--- config.mk ---
export PLATFORM = ihp-sg13g2
export DESIGN_NAME = pwm_duty_ctrl
export DESIGN_NICKNAME = d
export VERILOG_FILES = /design/src/rtl/pwm_duty_ctrl.sv
export SDC_FILE = /design/constraint.sdc
export NUM_CORES = 1
export LEC_CHECK = 0
export BUFFER_PORTS_ARGS = -buffer_cell sg13g2_buf_2
export CORE_MARGIN = 35
export CORE_UTILIZATION = 60
export DETAILED_ROUTE_END_ITERATION = 7
export MAX_ROUTING_LAYER = Metal4
export PLACE_DENSITY = 0.8
export SETUP_SLACK_MARGIN = 0.05
export SLEW_MARGIN = 10
export SYNTH_ARGS = -nofsm -noshare
export SYNTH_HDL_FRONTEND = slang
export SYNTH_SLANG_ARGS = --single-unit
--- constraint.sdc ---
create_clock -name clk -period 5 [get_ports clk]
set_clock_uncertainty 0.2 [all_clocks]
set_input_delay 1 -clock clk [delete_from_list [all_inputs] [get_ports clk]]
set_output_delay 1 -clock clk [all_outputs]
set_load 0.005 [all_outputs]
--- src/rtl/pwm_duty_ctrl.sv ---
// pwm_duty_ctrl
//   Turns two raw push-buttons into the 4-bit duty code for the PWM stage.
//   Each button is synchronised, debounced and auto-repeated. The resulting
//   step requests drive a saturating up/down target. The target is copied to
//   the PWM-facing code only on the PWM period-wrap strobe, so a PWM period
//   never sees a mid-period duty change.
//
// Ports
//   clk          : single clock, rising edge
//   rst          : synchronous active-high reset
//   btn_up       : raw asynchronous increment button, active-high
//   btn_dn       : raw asynchronous decrement button, active-high
//   frame_sync   : one-cycle strobe from the PWM stage at counter wrap
//   sw[3:0]      : duty code presented to the PWM stage
//   duty_pending : target differs from the presented code

// pwm_btn_chan
//   One button channel: 2-flop synchroniser, debouncer, press/auto-repeat
//   step generator.
//
// Ports
//   clk, rst : as above
//   btn_i    : raw button level
//   step_o   : one-cycle step request (press or repeat)
module pwm_btn_chan #(
  parameter int DB_CNT    = 50000,
  parameter int RPT_DELAY = 25000000,
  parameter int RPT_RATE  = 5000000
) (
  input  logic clk,
  input  logic rst,
  input  logic btn_i,
  output logic step_o
);
  localparam int DBW = $clog2(DB_CNT + 1);
  localparam int HW  = $clog2(RPT_DELAY + 1);

  // Counter value in the last cycle before it would hit DB_CNT.
  localparam logic [DBW-1:0] DB_LAST    = DBW'(DB_CNT - 1);
  localparam logic [HW-1:0]  RPT_MATCH  = HW'(RPT_DELAY);
  // Reloading to this value makes the hold count revisit RPT_MATCH exactly
  // RPT_RATE cycles later, so repeats continue for as long as the button
  // stays down without the counter ever overflowing.
  localparam logic [HW-1:0]  RPT_RELOAD = HW'(RPT_DELAY - RPT_RATE + 1);

  logic           s1_q, s2_q;
  logic           db_q, db_d;
  logic           db_prev_q;
  logic [DBW-1:0] db_cnt_q, db_cnt_d;
  logic [HW-1:0]  hold_q, hold_d;
  logic           press, rpt;

  always_comb begin
    db_d     = db_q;
    db_cnt_d = '0;
    if (s2_q != db_q) begin
      if (db_cnt_q == DB_LAST) db_d = s2_q;
      else                     db_cnt_d = db_cnt_q + DBW'(1);
    end
  end

  // Hold count is 0 on the press cycle (db was low the cycle before).
  always_comb begin
    hold_d = '0;
    if (db_q) hold_d = (hold_q == RPT_MATCH) ? RPT_RELOAD : hold_q + HW'(1);
  end

  assign press  = db_q & ~db_prev_q;
  assign rpt    = db_q & (hold_q == RPT_MATCH);
  assign step_o = press | rpt;

  always_ff @(posedge clk) begin
    if (rst) begin
      s1_q      <= 1'b0;
      s2_q      <= 1'b0;
      db_q      <= 1'b0;
      db_prev_q <= 1'b0;
      db_cnt_q  <= '0;
      hold_q    <= '0;
    end else begin
      s1_q      <= btn_i;
      s2_q      <= s1_q;
      db_q      <= db_d;
      db_prev_q <= db_q;
      db_cnt_q  <= db_cnt_d;
      hold_q    <= hold_d;
    end
  end
endmodule

module pwm_duty_ctrl #(
  parameter int DB_CNT    = 50000,
  parameter int RPT_DELAY = 25000000,
  parameter int RPT_RATE  = 5000000
) (
  input  logic       clk,
  input  logic       rst,
  input  logic       btn_up,
  input  logic       btn_dn,
  input  logic       frame_sync,
  output logic [3:0] sw,
  output logic       duty_pending
);
  localparam int NUM_BTN = 2;  // lane 0 = up, lane 1 = down

  logic [NUM_BTN-1:0] btn_raw;
  logic [NUM_BTN-1:0] step;
  logic [3:0]         tgt_q, tgt_d;
  logic [3:0]         sw_q, sw_d;

  assign btn_raw = {btn_dn, btn_up};

  for (genvar gi = 0; gi < NUM_BTN; gi++) begin : g_chan
    pwm_btn_chan #(
      .DB_CNT    (DB_CNT),
      .RPT_DELAY (RPT_DELAY),
      .RPT_RATE  (RPT_RATE)
    ) u_chan (
      .clk    (clk),
      .rst    (rst),
      .btn_i  (btn_raw[gi]),
      .step_o (step[gi])
    );
  end

  // Saturating up/down; simultaneous up and down cancel.
  always_comb begin
    tgt_d = tgt_q;
    unique case (step)
      2'b01:   if (tgt_q != 4'hF) tgt_d = tgt_q + 4'd1;
      2'b10:   if (tgt_q != 4'h0) tgt_d = tgt_q - 4'd1;
      default: tgt_d = tgt_q;
    endcase
  end

  // Takes the pre-step target, so a step landing on the strobe waits a frame.
  assign sw_d = frame_sync ? tgt_q : sw_q;

  always_ff @(posedge clk) begin
    if (rst) begin
      tgt_q <= 4'h0;
      sw_q  <= 4'h0;
    end else begin
      tgt_q <= tgt_d;
      sw_q  <= sw_d;
    end
  end

  assign sw           = sw_q;
  assign duty_pending = (tgt_q != sw_q);
endmodule

## After elaboration in Yosys (flattened, before gate mapping)

Index checks and enable logic that the tools add are counted.
Widths: inputs -> output; s select.

| storage, ports and cells | value |
|---|---|
| register bits | 98 |
| logic and storage cells | 62 |
| input port bits | 5 |
| output and inout bits | 5 |

| operators by class | value |
|---|---|
| add/sub/neg operators | 6 |
| reduce and logical (&&, ||, !) cells | 11 |
| bitwise logic cells | 12 |
| muxes and demuxes | 5 |
| equal/unequal tests | 12 |

Operator list:

| kind | number |
|---|---|
| $add 25x1->25 const B | 2 |
| $eq 25x25->1 const B | 2 |
| $mux 25 | 2 |
| $add 16x1->16 const B | 2 |
| $eq 16x16->1 const B | 2 |
| $reduce_or 3->1 | 4 |
| $mux 4 | 2 |
| $pmux 4 s2 | 1 |
| $not 1->1 | 6 |
| $add 4x1->4 const B | 1 |
| $and 1x1->1 | 4 |
| $ne 2x2->1 const B | 2 |
| $ne 4x4->1 | 1 |
| $ne 4x4->1 const B | 1 |
| $reduce_and 2->1 | 2 |
| $reduce_bool 4->1 | 1 |
| $reduce_or 2->1 | 2 |
| $sub 4x1->4 const B | 1 |
| $reduce_and 3->1 | 1 |
| $eq 2x1->1 const B | 1 |
| $eq 2x2->1 const B | 1 |
| $ne 1x1->1 | 2 |
| $or 1x1->1 | 2 |
| $reduce_bool 2->1 | 1 |

## Depth between registers and ports, before layout

Gate-level depths: netlist of the first run.

| depth | value |
|---|---|
| word-level depth | 6 |
| depth in mapped cells | 10 |
| depth with buffers taken out | 7 |

## By module

From an unflattened synthesis of the first run, not the netlist that was laid out.

| unflattened totals | value |
|---|---|
| cells, all modules | 584 |
| area, all modules | 9739.6 um^2 |

By module, submodules not included:

| module | instances | sequential area each (um^2) | area each (um^2) | cells each |
|---|---|---|---|---|
| pwm_btn_chan | 2 | 2204.5 | 4380.0 | 259 |
| pwm_duty_ctrl | 1 | 391.9 | 979.7 | 66 |

## Worst setup path before layout of the first run

No wires, ideal clock.

| path | value |
|---|---|
| path type | input to register |
| from | input rst |
| to | register g_chan[1].u_chan.hold_q[12] |
| arrival time | 1768 ps |
| setup time | 124 ps |
| required time | 4676 ps |
| path buffers | 4 |
| stages on the path | 8 |
| path slack | 2909 ps |
| path through | buf_1 -> nand2b_1 -> buf_1 -> inv_1 -> nand2b_1 -> buf_1 -> buf_1 -> nor2_1 |

| on the way | value |
|---|---|
| cells in the longest elaborated chain, start to end | 1 |

RTL lines:

| item | RTL line | text |
|---|---|---|
| from (decl) | 97 | `input logic rst,` |
| $reduce_or 3->1 (no line) | -- |  |
| to (signal assigned) | 86 | `hold_q <= hold_d;` |
| to (decl) | 50 | `logic [HW-1:0] hold_q, hold_d;` |

Every way passes these cells.
A chain may end at the register's enable or synchronous reset.

## Worst setup path after layout of the first run

| path | value |
|---|---|
| from | register tgt_q[1] |
| to | output duty_pending |

| on the way | value |
|---|---|
| cells in the longest elaborated chain, start to end | 1 |

RTL lines:

| item | RTL line | text |
|---|---|---|
| from (decl) | 108 | `logic [3:0] tgt_q, tgt_d;` |
| from (signal assigned) | 144 | `tgt_q <= tgt_d;` |
| $ne 4x4->1 | 150 | `assign duty_pending = (tgt_q != sw_q);` |
| to (decl) | 102 | `output logic duty_pending` |

Every way passes these cells.

==> results of run 1 <==
[layer usage]
| layer | up-vias | part of all wire (%) | track usage, % |
|---|---|---|---|
| Metal1 | 1823 | - | - |
| Metal2 | 1384 | 56 | 10.7 |
| Metal3 | 33 | 43 | 6.79 |
| Metal4 | 0 | 1.3 | 0 |
| Metal5 | - | 0 | - |
[path summary, 6_finish.rpt]
path | endpoint | from | slack, ps | depth (start not counted)
max reg2reg | g_chan[1].u_chan.hold_q[21]$_SDFF_PP0_ | g_chan[1].u_chan.hold_q[1]$_SDFF_PP0_ | 3120 | 7
min reg2reg | g_chan[0].u_chan.s2_q$_SDFF_PP0_ | g_chan[0].u_chan.s1_q$_SDFF_PP0_ | 70 | 1
max | duty_pending | tgt_q[1]$_SDFFE_PP0P_ | 2840 | 3
min | g_chan[0].u_chan.s2_q$_SDFF_PP0_ | g_chan[0].u_chan.s1_q$_SDFF_PP0_ | 70 | 1
[power breakdown]
group	switching [mW]	total, mW	internal (mW)
clock network	0.192	0.442	0.250
registers	0.000757	1.06	1.06
logic	0.0119	0.0153	0.00336
total	0.205	1.52	1.31
[cell families after synthesis]
logic type	share of synthesized area (%)
XOR/XNOR	13.4
other	0.0830
buffers and inverters	3.71
multiplexers	0.415
flip-flops	54.9
AND/OR/NAND/NOR	25.3
AO/OA/AOI/OAI	2.16
[registers in the layout (all words and copies together), names as in the netlist]
register	count
g_chan.u_chan.db_prev_q	2
g_chan.u_chan.hold_q	50
g_chan.u_chan.s1_q	2
g_chan.u_chan.s2_q	2
g_chan.u_chan.db_cnt_q	32
tgt_q	4
g_chan.u_chan.db_q	2
sw	4
[layout make-up]
type	count	area, µm²
inverters	12	65.3
multi-input cells	351	3610
flip-flops and latches	98	4800
repair buffers	20	161
clock buffers	17	392
clock inverters	14	76.2
tie cells	98	711
fillers	667	4300
[synth_stat cells, types with 4 or more instances]
master    number  area [µm²]
nor2b_1       11        99.8
or2_1          6        54.4
xnor2_1       32         464
nand4_1       21         229
dfrbpq_1      98        4800
nand2_1       38         276
nor2_1        92         668
a221oi_1       4        58.1
and2_1        15         136
xor2_1        49         711
nor4_1         7        76.2
buf_1         21         152
nand3_1       18         163
a21oi_1       10        90.7
and4_1        12         174
nor3_1         5        45.4
buf_2          5        45.4
nand2b_1      15         136
inv_1         12        65.3
[cells in the final DEF, fill, tap and decap left out]
master / count
a21o_1: 1
a21oi_1: 10
a221oi_1: 4
and2_1: 15
and3_1: 3
and3_2: 1
and4_1: 12
buf_1: 11
buf_2: 9
buf_4: 1
buf_8: 16
dfrbpq_1: 98
inv_1: 26
mux2_1: 2
nand2_1: 38
nand2b_1: 15
nand3_1: 18
nand4_1: 21
nor2_1: 92
nor2b_1: 11
nor3_1: 5
nor3_2: 1
nor4_1: 7
nor4_2: 2
o21ai_1: 3
or2_1: 6
or4_1: 3
tiehi: 98
xnor2_1: 32
xor2_1: 49
[per-stage QoR]
step                std cells  power [mW]  instance area, µm²  util (%)
floorplan                 588        1.09                9450         -
global placement          579        1.09                9350      66.2
detailed placement        579        1.09                9350      66.2
CTS                       610        1.53                9820      69.6
global route              610        1.56                9820      69.6
finish                    610        1.52                9820      69.6
==> impl_metrics.env, run 1 <==
export IMPL_layout_nets=603
export IMPL_power_density_mw_per_mm2=155
export IMPL_via_count=3240
export IMPL_die_w_um=191
export IMPL_wl_metal2_mm=6.10
export IMPL_drv_slew=0
export IMPL_synth_avg_cell_area_um2=17.8
export IMPL_clk_pin_slew_ps=40
export IMPL_hpwlAfterDp_mm=8.10
export IMPL_critPathBufInv=1
export IMPL_tightest_slew_ps=350
export IMPL_diodes=0
export IMPL_setup_tns_ps=0
export IMPL_clockBufferDepth=2
export IMPL_crit_type="reg2out"
export IMPL_clock_sinks=98
export IMPL_die_h_um=191
export IMPL_hp_class="reg2reg"
export IMPL_syn2layout_area_growth_pct=12.3
export IMPL_path_delay_family="flip-flops"
export IMPL_cts_tree="done"
export IMPL_metal4WireLength_um=147
export IMPL_syn_inst=491
export IMPL_placementRows=31
export IMPL_post_drt_wl_per_cell_um=18.0
export IMPL_yosysUniqueCellTypes=30
export IMPL_endpoint_kind="output port"
export IMPL_n_tap_cell=0
export IMPL_synth_main_ff_cell="dfrbpq_1"
export IMPL_peakVddDrop_mv=5.21
export IMPL_syn_cell_area_mm2=0.00875
export IMPL_place_ws_ps=2840
export IMPL_antenna_found_initial=0
export IMPL_ys_seq_area_share_pct=54.9
export IMPL_antenna_left=0
export IMPL_crit_path_max_incr_delay_ps=280
export IMPL_global_route_usage_total_pct=5.91
export IMPL_htree_num_levels=4
export IMPL_grt_max_degree=17
export IMPL_crit_path_max_fanout=8
export IMPL_fin_crit_ps=2160
export IMPL_worst_ep_arrival_time_ps=960
export IMPL_place_congestion=0.593
export IMPL_drv_fanout=1
export IMPL_grt_pass1_wl_mm=19.1
export IMPL_drt_iter0_drc=99
export IMPL_portBuffers=9
export IMPL_grt_overflow=0
export IMPL_core_mm2=0.0141
export IMPL_routed_via_density=5.31
export IMPL_maxCapViolCount=0
export IMPL_wl_mm=11.0
export IMPL_setup_violations_final=0
export IMPL_root_buffer="buf_4"
export IMPL_cts_resized=0
export IMPL_cts_hold_buffers=0
export IMPL_io_pin_count=10
export IMPL_ys_warn_count=1
export IMPL_start_kind="flip-flop"
export IMPL_outcome="finished with violations"
export IMPL_p_leak_nw=308
export IMPL_hold_viol=0
export IMPL_drc=0
export IMPL_whs_ps=66.4
export IMPL_maxSlewHeadroom_pct=86.1
export IMPL_fin_crit_sh_pct=43.1
export IMPL_drive_above_1_share_pct=4.92
export IMPL_cts_setup_buffers=0
export IMPL_ys_ff_latch=98
export IMPL_timing_final_ws_setup_ps=2840
export IMPL_die_area_mm2=0.0364
export IMPL_numCtsBuffers=17
export IMPL_clock_latency_ps=330
export IMPL_grt_pass1_vias=3424
export IMPL_rsz0062_at_grt="no"
export IMPL_start_util_pct=61.9
export IMPL_max_freq_mhz=464
export IMPL_crit_required_ps=3800
export IMPL_critPathSlowestCell="dfrbpq_1"
export IMPL_crit_chain="xnor2_1 > nand4_1 > buf_2"
export IMPL_dr_wl_metal3_mm=4.72
export IMPL_drtPass1Iterations=4
export IMPL_violations="max-fanout violations"
Note: power is estimated with default switching activity, not from simulation.
==> inputs of run 2 (changes only) <==
clock period = 2.2 ns   (was 5 ns; I/O delays follow)
==> run 2 against run 1 <==
The flow still finishes with violations (max-fanout violations). Routed wire length shrank 0.36%. Cell count is the same. Worst hold slack lost 10 ps. First-iteration DRC count grew 28%. Worst setup slack lost 2500 ps. Non-clock buffer count is the same. Utilization is the same. Sequential share of layout area is the same. Clock-buffer cell count is the same. Via count shrank 1.3%. Sequential power grew 130%. Power grew 130%. Largest power group unchanged. Highest routed layer unchanged.
==> impl_metrics.env, run 2 (synthesis gave the netlist of run 1 again) <==
export IMPL_outcome="finished with violations"
export IMPL_violations="max-fanout violations"
export IMPL_cts_resized=0
export IMPL_post_drt_wl_per_cell_um=17.9
export IMPL_setup_violations_final=0
export IMPL_hp_start="btn_dn"
export IMPL_drt_iter0_drc=127
export IMPL_start_util_pct=61.9
export IMPL_grt_max_degree=17
export IMPL_max_freq_mhz=541
export IMPL_portBuffers=9
export IMPL_p_leak_nw=311
export IMPL_die_h_um=191
export IMPL_worst_ep_arrival_time_ps=1850
export IMPL_hpwlAfterDp_mm=8.04
export IMPL_cts_hold_buffers=0
export IMPL_power_internal_mw=2.99
export IMPL_layout_nets=603
export IMPL_metal4WireLength_um=155
export IMPL_tightest_slew_ps=324
export IMPL_largest_reg_flops=50
export IMPL_p_sw_share_pct=13.6
export IMPL_n_fill_cell=650
export IMPL_n_tap_cell=0
export IMPL_io_pin_count=10
export IMPL_rsz0062_at_grt="no"
export IMPL_grt_pass1_wl_mm=18.6
export IMPL_top_regs="g_chan.u_chan.hold_q (50), g_chan.u_chan.db_cnt_q (32)"
export IMPL_p_switching_mw=0.469
export IMPL_core_mm2=0.0141
export IMPL_multi_input_area_mm2=0.00361
export IMPL_drtPass1Iterations=4
export IMPL_final_cell_mix="dfrbpq_1, tiehi, nor2_1"
export IMPL_wl_mm=10.9
export IMPL_clk_pin_slew_ps=40
export IMPL_place_ws_ps=363
export IMPL_crit_path_max_fanout=4
export IMPL_routed_via_density=5.24
export IMPL_cts_setup_buffers=0
export IMPL_antenna_found_initial=0
export IMPL_grt_pass1_vias=3323
export IMPL_clockBufferDepth=2
export IMPL_hp_class="in2reg"
export IMPL_r2r_cells=7
export IMPL_clockPowerShare_pct=29.2
export IMPL_power_density_mw_per_mm2=352
export IMPL_place_congestion=0.587
export IMPL_syn2layout_area_growth_pct=12.3
export IMPL_diodes=0
export IMPL_hold_depth=2
export IMPL_seq_area_mm2=0.00480
export IMPL_clock_latency_ps=340
export IMPL_maxSlewHeadroom_pct=87.1
export IMPL_p_comb_share_pct=1.0
export IMPL_start_kind="flip-flop"
export IMPL_crit_required_ps=2200
export IMPL_r2r_setup_slack_ps=350
export IMPL_numCtsBuffers=17
export IMPL_fin_crit_sh_pct=84.1
export IMPL_drv_fanout=1
export IMPL_global_route_usage_total_pct=5.86
export IMPL_crit_type="reg2reg"
export IMPL_p_seq_share_pct=69.8
export IMPL_grt_overflow=0
export IMPL_wl_metal2_mm=6.21
export IMPL_antenna_left=0
export IMPL_placementRows=31
export IMPL_top_register="g_chan.u_chan.hold_q"
export IMPL_cp_startpoint="g_chan[0].u_chan.hold_q[2]$_SDFF_PP0_"
export IMPL_hold_viol=0
export IMPL_peakVddDrop_mv=5.69
export IMPL_root_buffer="buf_4"
export IMPL_drv_slew=0
export IMPL_drc=0
export IMPL_endpoint_kind="flip-flop"
export IMPL_drive_above_1_share_pct=4.92
export IMPL_maxCapViolCount=0
export IMPL_clock_sinks=98
export IMPL_cts_tree="done"
export IMPL_htree_num_levels=4
export IMPL_fin_crit_ps=1850
export IMPL_via_count=3197
export IMPL_die_w_um=191
export IMPL_die_area_mm2=0.0364
export IMPL_setup_tns_ps=0
export IMPL_dr_wl_metal3_mm=4.57
export IMPL_timing_final_ws_setup_ps=351
export IMPL_r2r_start="g_chan[0].u_chan.hold_q[2]$_SDFF_PP0_"
run 2: cell counts in the layout (fill, tap and decap cells not counted):
No cell type changed its count.
run 2: stage by stage:
stage	cell area, µm²	hold slack (ps)	std cells	util, %	power [mW]
floorplan	9450	46.4	588	-	2.47
global placement	9350	51.9	579	66.2	2.47
detailed placement	9350	54.8	579	66.2	2.47
CTS	9820	37.9	610	69.6	3.48
global route	9820	17.1	610	69.6	3.54
finish	9820	56.4	610	69.6	3.46
run 2: metal layers:
layer	vias up	GRT usage [%]	part of all wire, %
Metal1	1811	-	-
Metal5	-	-	0
Metal3	32	6.59	42
Metal2	1354	10.8	57
Metal4	0	0	1.4
run 2: cell type report:
class	instances	share of cell area, %
Inverter	12	0.665
Timing Repair Buffer	20	1.64
Clock buffer	17	3.99
Sequential cell	98	48.9
Multi-Input combinational cell	351	36.8
Tie cell	98	7.24
Clock inverter	14	0.776
run 2: worst paths after layout:
check                                                        end
worst max register to register             tgt_q[2]$_SDFFE_PP0P_
worst min register to register  g_chan[0].u_chan.s2_q$_SDFF_PP0_
worst min-delay path            g_chan[1].u_chan.s1_q$_SDFF_PP0_
worst max-delay path                       tgt_q[2]$_SDFFE_PP0P_
run 2: power by group through the flow:
stage	registers [mW]	logic (mW)	clock network (mW)
after global routing	2.41	0.0405	1.09
after global placement	2.44	0.0315	0
after CTS	2.41	0.0318	1.04
final	2.41	0.0345	1.01
after detailed placement	2.44	0.0317	0
after floorplan	2.44	0.0271	0
run 2: worst max-delay path, cell delays in order (launching register included):
cell and delay [ps]:
dfrbpq_1 220, nor4_2 150, nand4_1 240, or4_1 250, a221oi_1 250, and3_2 230, a21o_1 110, a221oi_1 70
==> inputs of run 3 (changes only) <==
clock period = 1.76 ns   (was 2.2 ns; I/O delays follow)
==> run 3 against run 2 <==
The flow still finishes with violations (max-fanout violations). Cell count increased by 3.9%. Clock power increased by 25%. Die area unchanged. Design area grew 2.6%. Maximum frequency is 11% higher. First-iteration DRC count is 4.7% lower. Via count up 6.2%. Sequential power increased by 25%. Highest routed layer unchanged.
==> impl_metrics.env, run 3 (synthesis gave the netlist of run 1 again) <==
export IMPL_routed_via_density=5.35
export IMPL_placementRows=31
export IMPL_drc=0
export IMPL_r2r_end="tgt_q[2]$_SDFFE_PP0P_"
export IMPL_grt_overflow=0
export IMPL_whs_ps=36.7
export IMPL_r2r_cells=7
export IMPL_worst_ep_arrival_time_ps=1670
export IMPL_antenna_found_initial=0
export IMPL_final_common_cell="tiehi"
export IMPL_post_drt_wl_per_cell_um=18.4
export IMPL_layout_nets=627
export IMPL_diodes=0
export IMPL_crit_type="reg2reg"
export IMPL_peakVddDrop_mv=4.29
export IMPL_largest_reg_flops=50
export IMPL_endpoint_kind="flip-flop"
export IMPL_place_inst=588
export IMPL_crit_required_ps=1760
export IMPL_drv_slew=0
export IMPL_root_buffer="buf_4"
export IMPL_core_mm2=0.0141
export IMPL_place_ws_ps=75.9
export IMPL_start_util_pct=61.9
export IMPL_hold_viol=0
export IMPL_r2r_start="g_chan[0].u_chan.hold_q[12]$_SDFF_PP0_"
export IMPL_htree_num_levels=4
export IMPL_numCtsBuffers=17
export IMPL_fin_total_pwr_mw=4.32
export IMPL_crit_path_max_fanout=4
export IMPL_via_count=3394
export IMPL_timing_final_ws_setup_ps=90.0
export IMPL_maxSlewHeadroom_pct=91.8
export IMPL_io_pin_count=10
export IMPL_outcome="finished with violations"
export IMPL_global_route_usage_total_pct=5.96
export IMPL_drv_fanout=1
export IMPL_wl_mm=11.7
export IMPL_hold_depth=3
export IMPL_clockBufferDepth=2
export IMPL_stdcell_count=634
export IMPL_portBuffers=9
export IMPL_rsz0062_at_grt="yes"
export IMPL_start_kind="flip-flop"
export IMPL_die_area_mm2=0.0364
export IMPL_hp_class="in2reg"
export IMPL_maxCapViolCount=0
export IMPL_tightest_slew_ps=205
export IMPL_grt_max_degree=17
export IMPL_top_register="g_chan.u_chan.hold_q"
export IMPL_clock_latency_ps=340
export IMPL_hpwlAfterDp_mm=8.39
export IMPL_fin_crit_ps=1670
export IMPL_top_regs="g_chan.u_chan.hold_q (50), g_chan.u_chan.db_cnt_q (32)"
export IMPL_hp_start="frame_sync"
export IMPL_p_leak_nw=301
export IMPL_drt_iter0_drc=121
export IMPL_syn2layout_area_growth_pct=15.2
export IMPL_drive_above_1_share_pct=8.04
export IMPL_drtPass1Iterations=4
export IMPL_grt_pass1_vias=3415
export IMPL_antenna_left=0
export IMPL_violations="max-fanout violations"
export IMPL_n_fill_cell=630
export IMPL_clk_pin_slew_ps=40
export IMPL_setup_violations_final=0
export IMPL_place_congestion=0.590
export IMPL_grt_pass1_wl_mm=19.1
export IMPL_max_freq_mhz=599
export IMPL_clock_sinks=98
export IMPL_cts_tree="done"
export IMPL_n_tap_cell=0
export IMPL_final_cell_mix="tiehi, nor2_1, dfrbpq_1"
export IMPL_power_density_mw_per_mm2=429
export IMPL_r2r_setup_slack_ps=90
export IMPL_die_h_um=191
export IMPL_die_w_um=191
export IMPL_hold_end="sw[0]$_SDFFE_PP0P_"
export IMPL_fin_crit_sh_pct=94.9
==> run 3: layer usage <==
metal	track usage (%)	share of wire (%)	wire length (µm)	up-vias
Metal1	-	-	-	1871
Metal2	10.9	57	6590	1476
Metal5	-	0	0	-
Metal3	6.75	41	4830	47
Metal4	0	2.0	233	0
==> run 3: what timing repair did <==
item | in CTS | in global routing
setup endpoints to repair | 0 | 9
endpoints found under the hold margin | 2 | 1
hold buffers | 2 | 1
resized for setup | 0 | 18
setup buffers | 0 | 12
==> run 3: through the flow <==
| step | TNS (ps) | utilization, % | instance area, µm² |
|---|---|---|---|
| after floorplan | 0 | - | 9450 |
| after global placement | 0 | 66.7 | 9420 |
| after detailed placement | 0 | 66.7 | 9420 |
| after CTS | 0 | 70.3 | 9920 |
| after global routing | -15.2 | 71.4 | 10100 |
| final | 0 | 71.4 | 10100 |
==> run 3: layout make-up <==
type | count | area [µm²] | share of cell area [%]
Sequential cell | 98 | 4820 | 47.8
Multi-Input combinational cell | 351 | 3650 | 36.2
Tie cell | 98 | 711 | 7.06
Clock buffer | 17 | 392 | 3.89
Timing Repair Buffer | 44 | 368 | 3.65
Clock inverter | 14 | 76.2 | 0.756
Inverter | 12 | 65.3 | 0.648
==> run 3: where the power goes <==
group          switching, mW  internal [mW]  total [mW]
clock                  0.547          0.710        1.26
combinational         0.0353         0.0133      0.0487
sequential           0.00209           3.01        3.02
total                  0.584           3.74        4.32
==> run 3: worst max-delay path by stage <==
stage                                           start                                endpoint
5_1_grt        g_chan[0].u_chan.hold_q[21]$_SDFF_PP0_                   tgt_q[2]$_SDFFE_PP0P_
3_5_place_dp    g_chan[0].u_chan.hold_q[2]$_SDFF_PP0_                   tgt_q[2]$_SDFFE_PP0P_
6_report       g_chan[0].u_chan.hold_q[12]$_SDFF_PP0_                   tgt_q[2]$_SDFFE_PP0P_
3_3_place_gp   g_chan[0].u_chan.hold_q[20]$_SDFF_PP0_                   tgt_q[2]$_SDFFE_PP0P_
4_1_cts         g_chan[0].u_chan.hold_q[2]$_SDFF_PP0_                   tgt_q[2]$_SDFFE_PP0P_
2_1_floorplan   g_chan[1].u_chan.hold_q[1]$_SDFF_PP0_  g_chan[1].u_chan.hold_q[21]$_SDFF_PP0_
==> run 3: critical path, stage by stage (launching register included) <==
cell      delay (ps)
dfrbpq_2         210
and4_1           210
nand2_1          100
or4_1            230
a221oi_1         190
and3_2           210
a21o_1           110
a221oi_1          70
